[src/rtl/instr_fetch_seq.sv]
// Instruction fetch sequencer: one-outstanding-request memory FSM feeding a 2-entry {instr, pc} FIFO.
// Optional issue-starvation counter is compiled in when FETCH_STALL_CNT_EN is defined.
module instr_fetch_seq #(
  parameter int unsigned     AW       = 32,
  parameter logic [AW-1:0]   RESET_PC = '0
) (
  input  logic          clk_i,
  input  logic          rst_i,
  input  logic          enable_i,
  output logic          req_o,
  output logic [AW-1:0] addr_o,
  input  logic          gnt_i,
  input  logic          rvalid_i,
  input  logic [63:0]   rdata_i,
  output logic          issue_valid_o,
  input  logic          issue_ready_i,
  output logic [63:0]   instr_o,
  output logic [AW-1:0] pc_o,
  input  logic          redirect_i,
  input  logic [AW-1:0] redirect_pc_i,
  output logic [31:0]   stall_cnt_o
);

  typedef enum logic [1:0] {StIdle, StReq, StWait} state_e;

  localparam logic [AW-1:0] ResetPcAligned = {RESET_PC[AW-1:3], 3'b000};

  state_e        state_q, state_d;
  logic [AW-1:0] pc_q, pc_d;
  logic [AW-1:0] req_addr_q, req_addr_d;
  logic          discard_q, discard_d;
  logic [1:0]    count_q, count_d;
  logic          wr_ptr_q, wr_ptr_d;
  logic          rd_ptr_q, rd_ptr_d;
  logic [63:0]   instr_q [2];
  logic [63:0]   instr_d [2];
  logic [AW-1:0] fpc_q [2];
  logic [AW-1:0] fpc_d [2];

  logic          push, pop, can_fetch;
  logic [AW-1:0] redirect_pc;
  logic          unused_redirect_lsb;

  assign redirect_pc         = {redirect_pc_i[AW-1:3], 3'b000};
  assign unused_redirect_lsb = ^redirect_pc_i[2:0];

  assign req_o         = (state_q == StReq);
  assign addr_o        = req_addr_q;
  assign issue_valid_o = (count_q != 2'd0);
  assign instr_o       = instr_q[rd_ptr_q];
  assign pc_o          = fpc_q[rd_ptr_q];

  // FIFO bookkeeping; a redirect flushes after any same-cycle pop.
  always_comb begin
    pop      = issue_valid_o && issue_ready_i;
    push     = (state_q == StWait) && rvalid_i && !discard_q && !redirect_i;
    count_d  = count_q;
    wr_ptr_d = wr_ptr_q;
    rd_ptr_d = rd_ptr_q;
    instr_d  = instr_q;
    fpc_d    = fpc_q;
    if (push) begin
      instr_d[wr_ptr_q] = rdata_i;
      fpc_d[wr_ptr_q]   = req_addr_q;
    end
    if (redirect_i) begin
      count_d  = 2'd0;
      wr_ptr_d = 1'b0;
      rd_ptr_d = 1'b0;
    end else begin
      count_d = count_q + {1'b0, push} - {1'b0, pop};
      if (push) wr_ptr_d = ~wr_ptr_q;
      if (pop)  rd_ptr_d = ~rd_ptr_q;
    end
  end

  // Occupancy after this cycle's push/pop must leave room for the new request.
  assign can_fetch = enable_i && !redirect_i && (count_d < 2'd2);

  always_comb begin
    state_d    = state_q;
    pc_d       = pc_q;
    req_addr_d = req_addr_q;
    discard_d  = discard_q;

    unique case (state_q)
      StIdle: begin
        discard_d = 1'b0;
        if (can_fetch) begin
          state_d    = StReq;
          req_addr_d = pc_q;
        end
      end
      StReq: begin
        discard_d = discard_q | redirect_i;
        if (gnt_i) begin
          state_d = StWait;
          if (!redirect_i && !discard_q) pc_d = pc_q + AW'(8);
        end
      end
      StWait: begin
        if (rvalid_i) begin
          discard_d = 1'b0;
          if (can_fetch) begin
            state_d    = StReq;
            req_addr_d = pc_q;
          end else begin
            state_d = StIdle;
          end
        end else begin
          discard_d = discard_q | redirect_i;
        end
      end
      default: state_d = StIdle;
    endcase

    if (redirect_i) pc_d = redirect_pc;
  end

  always_ff @(posedge clk_i) begin
    if (rst_i) begin
      state_q    <= StIdle;
      pc_q       <= ResetPcAligned;
      req_addr_q <= ResetPcAligned;
      discard_q  <= 1'b0;
      count_q    <= 2'd0;
      wr_ptr_q   <= 1'b0;
      rd_ptr_q   <= 1'b0;
    end else begin
      state_q    <= state_d;
      pc_q       <= pc_d;
      req_addr_q <= req_addr_d;
      discard_q  <= discard_d;
      count_q    <= count_d;
      wr_ptr_q   <= wr_ptr_d;
      rd_ptr_q   <= rd_ptr_d;
    end
  end

  // Payload storage needs no reset; validity is tracked by count_q.
  always_ff @(posedge clk_i) begin
    instr_q <= instr_d;
    fpc_q   <= fpc_d;
  end

`ifdef FETCH_STALL_CNT_EN
  logic [31:0] stall_q, stall_d;

  always_comb begin
    stall_d = stall_q;
    if (enable_i && issue_ready_i && !issue_valid_o && (stall_q != 32'hFFFF_FFFF)) begin
      stall_d = stall_q + 32'd1;
    end
  end

  always_ff @(posedge clk_i) begin
    if (rst_i) stall_q <= 32'd0;
    else       stall_q <= stall_d;
  end

  assign stall_cnt_o = stall_q;
`else
  assign stall_cnt_o = 32'd0;
`endif

endmodule

[config.mk]
export PLATFORM = ihp-sg13g2
export DESIGN_NAME = instr_fetch_seq
export DESIGN_NICKNAME = d
export VERILOG_FILES = /design/src/rtl/instr_fetch_seq.sv
export SDC_FILE = /design/constraint.sdc
export NUM_CORES = 1
export LEC_CHECK = 0
export BUFFER_PORTS_ARGS = -buffer_cell sg13g2_buf_2
export CORE_MARGIN = 25
export CORE_UTILIZATION = 50
export CTS_CLUSTER_SIZE = 4
export DETAILED_ROUTE_END_ITERATION = 7
export PLACE_DENSITY_LB_ADDON = 0.25
export SYNTH_ARGS = -nofsm -noshare
export SYNTH_HDL_FRONTEND = slang
export SYNTH_SLANG_ARGS = --single-unit
[constraint.sdc]
create_clock -name clk_i -period 3.2 [get_ports clk_i]
set_input_delay 0.32 -clock clk_i [delete_from_list [all_inputs] [get_ports clk_i]]
set_output_delay 0.32 -clock clk_i [all_outputs]
set_load 0.02 [all_outputs]
==> results.toml, run 1 <==
[global_routing]
global_route.overflow_total = 0
number_of_antenna_violations_at_the_first_check_in_global_routing = 0
via_count_of_the_first_global_routing_pass = 8361
grt_util_all_layers = 0.07928
grt_first_pass_wirelength_um = 59330
grt_start_max_net_pins = 17

[synth]
ys_seq_area_frac = 0.5788
synth.top_cell.area_share = 0.5788
synth.avg_cell_area_sq_um = 23.24
post-synth-top-area-cell = "dfrbpq_1"
netlist_area_sq_um = 21240
synth_cell_type_count = 30
synthTopCellsByArea = "dfrbpq_1, mux2_1, buf_1, nor2b_1, a21oi_1"
ys_seq_elements = 251
syn_inst = 914
synthFlopType = "dfrbpq_1"
yosys_warnings = 1

[finish]
final_cell_count_no_fill = 1478
diodes = 0
finalNetCount = 1581
layout.cells.most_common = "mux2_1"
fillCellCount = 1819
syn2layout_area_growth_pct = 35.07
final_layout_size_suffix_gt1_frac = 0.2097
commonest_cells_after_routing_fill_and_taps_aside = "mux2_1, dfrbpq_1, tiehi"
combined_flip_flop_and_latch_cell_area_sq_um = 12300
multi_input_comb_area_sq_um = 8034

[placed_design]
dp.final_hpwl_um = 31220
quantity_of_i_o_buffers_inserted_on_ports = 223
routabilityCongestion = 0.5629
post-place-cells = 1396

[die]
tap_cells = 0
initial_core_util = 0.5066
top_level_ports = 265
floorplan.die_area_sq_um = 65600
rows = 54
core_sq_um = 41930
die_height_um = 256.1
die_width_um = 256.1

[sta]
drv_fanout = 1
max_clock_freq_ghz = 0.5066
final.min_clock_period_ns = 1.974
setup_repair_after_global_routing_missed_its_margin = "no"
setup_violations = 0
drv_slew = 0
final_clock_period_utilization_by_the_worst_path = 0.6168
worst-slew-pin-transition_ns = 0.6153
setup-tns-final_ns = 0
skew_ns = 0.005670
final-hold-violation-count = 0
slew-limit-headroom = 0.7546

[route]
route.detailed.wl_per_inst_um = 27.25
count_of_antenna_violating_nets_left_after_detailed_routing = 0
top_layer_used = "Metal4"
drt-initial-drc-count = 354
routed-wl-metal4_um = 160
metal3_length_um = 18390
vias_after_detailed_routing = 7601
drt_wl_total_um = 40270
route.layer.metal2.wl_um = 21720
route.detailed.drc = 0
vias_per_cell = 5.143
firstDrtPassIters = 6

[critical_path]
crit_path_end = "instr_o[60]"
cp.arrival_ns = 1.65
critPathMaxFanout = 8
crit_path_start_kind = "flop"
reg2reg_from = "discard_q"
rr_endpoint = "pc_q[27]"
crit_start = "rd_ptr_q"
critical_path.endpoint_type = "output pin"
critPathRequiredTime_ns = 2.88
number_of_cells_on_the_worst_reg_to_reg_path = 6
r2r_slack_ns = 1.34
start_to_end_type_of_the_worst_setup_path = "flop to output pin"

[pwr]
power_density_nw_per_um2 = 355.8
p_sw_frac = 0.1662
total_switching_power_w = 0.001697
irDropWorstVdd_v = 0.005252
power.share.combinational = 0.067
leakage_component_of_the_power_nw = 1069
fraction_of_power_consumed_by_sequential_logic = 0.453
internal-power_w = 0.008511
clock_power_share = 0.480

[cts]
cts_hold_buffers = 0
clkSinkCount = 251
htree_num_levels = 4
cts_buffers = 80
clk_pin_slew_ns = 0.02
cts_tree = "done"
cts_root_buffer = "buf_8"
cts_resized = 0
cts_buffer_depth = 3
post_cts_setup_buffer_count = 0
clock_latency_ns = 0.38

[run_status]
failed_checks = "max-fanout violations"
outcome = "complete, but fails checks"

[run]
maxCapViolCount = 0

[min_path]
timing.hold.worst.class = "input port to flop"
[worst max-delay path: stages, from the launching register on]
cell	delay, ns
dfrbpq_1	0.26
buf_1	0.20
buf_1	0.26
buf_1	0.25
mux2_1	0.21
buf_2	0.11
[how the worst min path moves through the flow]
stage,from,to,slack [ns],cells after the start
6_report,redirect_pc_i[12],pc_q[12],0.13,3
5_1_grt,rdata_i[54],instr_q[118],0.1,2
4_1_cts,rdata_i[54],instr_q[118],0.1,2
3_5_place_dp,fpc_q[57],fpc_q[57],0.31,1
3_3_place_gp,instr_q[84],instr_q[84],0.31,1
2_1_floorplan,discard_q,discard_q,0.30,2
[layer usage]
layer   up-vias  GRT usage
Metal1     4209          -
Metal2     3350     0.1916
Metal3       42     0.1315
Metal5        -          0
Metal4        0          0
[power groups by stage]
stage / Sequential, W / Clock [W] / Combinational [W]
6_report: 0.00462 / 0.00490 / 0.000684
4_1_cts: 0.00462 / 0.00495 / 0.000688
3_5_place_dp: 0.00465 / 0 / 0.000680
5_1_grt: 0.00464 / 0.00509 / 0.000745
2_1_floorplan: 0.00462 / 0 / 0.000442
3_3_place_gp: 0.00464 / 0 / 0.000675
[sequential cells by signal, summed over array words and instances (netlist names)]
signal	flops
rd_ptr_q	1
instr_q	128
wr_ptr_q	1
discard_q	1
pc_q	29
addr_o	29
count_q	2
state_q	2
fpc_q	58
[cells by family (layout without fill, tap and decap cells)]
group	Yosys count	in the layout	share of synthesized area
AOI/OAI and AO/OA	57	57	0.02477
xor gates and xnor gates	30	30	0.02050
buffers and inverters	110	387	0.04228
DFF	251	251	0.5788
muxes	308	308	0.2631
other	2	289	0.0006833
and+or+nand+nor	156	156	0.06987
[cells in the mapped netlist (13+ instances only)]
master / number
a21oi_1: 28
nand3_1: 13
xor2_1: 15
nand2_1: 17
nor2b_1: 59
and2_1: 16
o21ai_1: 27
xnor2_1: 15
mux2_1: 308
buf_1: 74
dfrbpq_1: 251
buf_2: 23
[layout make-up]
cell class / instances / area share
Clock buffer: 81 / 0.1273
Clock inverter: 1 / 0.0001897
Inverter: 7 / 0.001328
Multi-Input combinational cell: 551 / 0.2800
Sequential cell: 251 / 0.4285
Tie cell: 289 / 0.07310
Timing Repair Buffer: 298 / 0.08954
[per-stage QoR]
stage | util | worst slack [ns] | hold slack, ns | total power [W] | instance area [sq um]
2_1_floorplan | - | 1.887 | 0.2952 | 0.005066 | 23330
3_3_place_gp | 0.5970 | 1.210 | 0.3077 | 0.005316 | 25040
3_5_place_dp | 0.5970 | 1.199 | 0.3092 | 0.005330 | 25040
4_1_cts | 0.6842 | 1.157 | 0.09728 | 0.01026 | 28690
5_1_grt | 0.6842 | 1.057 | 0.09566 | 0.01048 | 28690
6_report | 0.6842 | 1.226 | 0.1261 | 0.01021 | 28690
No activity file was read; power rests on OpenSTA's default activity.
==> run 2: changes to the inputs <==
clock period = 1.95 ns   (was 3.2 ns; I/O delays follow)
==> run 2 against run 1 <==
The flow still finishes with violations (max-fanout violations). Cell count is 5.8% higher. Power is 65% higher. Sequential power is 64% higher. Non-clock buffer count is 86 higher. Die area stayed put. Core utilization is 3.4 points higher. Clock-buffer cell count stayed put. Critical path type is now input port to flop. Highest routed layer is now Metal5.
==> results.toml, run 2 (synthesis results as in run 1) <==
[run_status]
outcome = "complete, but fails checks"
failed_checks = "max-fanout violations"

[sta]
worst-slew-pin-transition_ns = 0.2967
slew-limit-headroom = 0.8817
tightest_hold_margin_ns = 0.01993
drv_fanout = 1
final.min_clock_period_ns = 1.636
setup-tns-final_ns = 0
max_clock_freq_ghz = 0.6111
setup_repair_after_global_routing_missed_its_margin = "no"
final_clock_period_utilization_by_the_worst_path = 0.8392
final-hold-violation-count = 0
setup_violations = 0
skew_ns = 0.007215
drv_slew = 0

[critical_path]
crit_path_cell_trace = "dlygate4sd3_1, buf_2, nor2b_1, nand4_1, buf_1, buf_1, nor4_1, xnor2_1, a21oi_1"
reg2reg_from = "discard_q"
start_to_end_type_of_the_worst_setup_path = "input port to flop"
critPathRequiredTime_ns = 2.20
crit_top_cell = "buf_1"
rr_endpoint = "pc_q[27]"
number_of_cells_on_the_worst_reg_to_reg_path = 7
r2r_slack_ns = 0.37
worstPathBufferInverterCount = 4
critPathMaxFanout = 8
cp_top_family = "buffers and inverters"
crit_path_max_incr_delay_ns = 0.35
cp.arrival_ns = 1.89
crit_path_start_kind = "input port"
critPathSlowestCell = "dlygate4sd3_1"
critical_path.endpoint_type = "flop"

[die]
die_width_um = 256.1
tap_cells = 0
die_height_um = 256.1
floorplan.die_area_sq_um = 65600
rows = 54
top_level_ports = 265
core_sq_um = 41930
initial_core_util = 0.5066

[placed_design]
quantity_of_i_o_buffers_inserted_on_ports = 223
routabilityCongestion = 0.5638
dp.final_hpwl_um = 31500
post-place-cells = 1403

[cts]
cts_hold_buffers = 72
cts_tree = "done"
htree_num_levels = 4
cts_resized = 0
cts_buffers = 80
clk_pin_slew_ns = 0.02
cts_buffer_depth = 3
cts_root_buffer = "buf_8"
clock_latency_ns = 0.38
post_cts_setup_buffer_count = 0
clkSinkCount = 251

[min_path]
worst_hold_path.endpoint = "pc_q[30]"
holdCritStartpoint = "redirect_pc_i[30]"
min_path_cells = 3
timing.hold.worst.class = "input port to flop"

[pwr]
power_density_nw_per_um2 = 560.6
power.total_w = 0.01689
leakage_component_of_the_power_nw = 1016
irDropWorstVdd_v = 0.009455

[finish]
largest_reg_flops = 128
combined_flip_flop_and_latch_cell_area_sq_um = 12300
fillCellCount = 1687
reg.largest.list = "instr_q x128, fpc_q x58"
finalNetCount = 1667
registers.top_by_ff_count = "instr_q"
diodes = 0
layout.cells.most_common = "mux2_1"
final_layout_size_suffix_gt1_frac = 0.2091
syn2layout_area_growth_pct = 41.83
final_cell_count_no_fill = 1564
commonest_cells_after_routing_fill_and_taps_aside = "mux2_1, dfrbpq_1, tiehi"
multi_input_comb_area_sq_um = 8034
finalCoreUtilization = 0.7185

[global_routing]
grt_first_pass_wirelength_um = 63330
metal2_usage = 0.2077
global_route.usage.metal3 = 0.1355
grt_util_metal4 = 0
grt_util_all_layers = 0.08398
number_of_antenna_violations_at_the_first_check_in_global_routing = 0
global_route.overflow_total = 0
globalRoute.busiestLayer = "Metal2"
grt_start_max_net_pins = 17
via_count_of_the_first_global_routing_pass = 8750

[route]
routed-wl-metal4_um = 264
metal3_length_um = 18550
drt-initial-drc-count = 374
route.detailed.wl_per_inst_um = 27.07
route.layer.metal2.wl_um = 23530
drt_wl_total_um = 42340
count_of_antenna_violating_nets_left_after_detailed_routing = 0
vias_per_cell = 5.085
firstDrtPassIters = 4
route.detailed.drc = 0
vias_after_detailed_routing = 7953

[run]
maxCapViolCount = 0
[run 2: cell count changes in the layout (fill, tap and decap cells not counted)]
| cell | delta |
|---|---|
| buf_1 | -10 |
| buf_4 | +1 |
| buf_2 | +12 |
| buf_8 | +4 |
| dlygate4sd3_1 | +79 |
[run 2: how the worst max path moves through the flow]
stage | depth (start not counted) | to | startpoint | slack, ns
3_5_place_dp | 7 | instr_q[13] | redirect_i | 0.33
2_1_floorplan | 8 | pc_q[27] | pc_q[9] | 0.74
6_report | 9 | pc_q[27] | gnt_i | 0.31
3_3_place_gp | 7 | instr_q[82] | redirect_i | 0.36
5_1_grt | 9 | pc_q[27] | gnt_i | 0.19
4_1_cts | 4 | pc_o[12] | rd_ptr_q | 0.28
[run 2: final cells by class]
class / count / share of cell area
sequential: 251 / 0.4081
clock inverter: 1 / 0.0001807
tie: 289 / 0.06962
timing repair buffer: 384 / 0.1329
inverter: 7 / 0.001265
multi-input combinational: 551 / 0.2667
clock buffer: 81 / 0.1212
[run 2: stage by stage]
stage	worst slack [ns]	instance area [sq um]
floorplan	0.7427	23330
global placement	0.3626	25180
detailed placement	0.3290	25180
CTS	0.2795	30010
global route	0.1917	30130
finish	0.3136	30130
[run 2: where the power goes]
group	switching [W]	internal, W
clock network	0.00208	0.00597
registers	0.000137	0.00745
logic	0.000615	0.000632
[run 2: per-layer routing]
layer | up-vias | share of wire
Metal4 | 2 | 0.0062
Metal1 | 4395 | -
Metal2 | 3501 | 0.56
Metal5 | - | 0.000071
Metal3 | 55 | 0.44
[run 2: tightest hold or removal path, stage by stage]
cell	delay, ns
buf_2	0.06
o21ai_1	0.08
a21oi_1	0.03
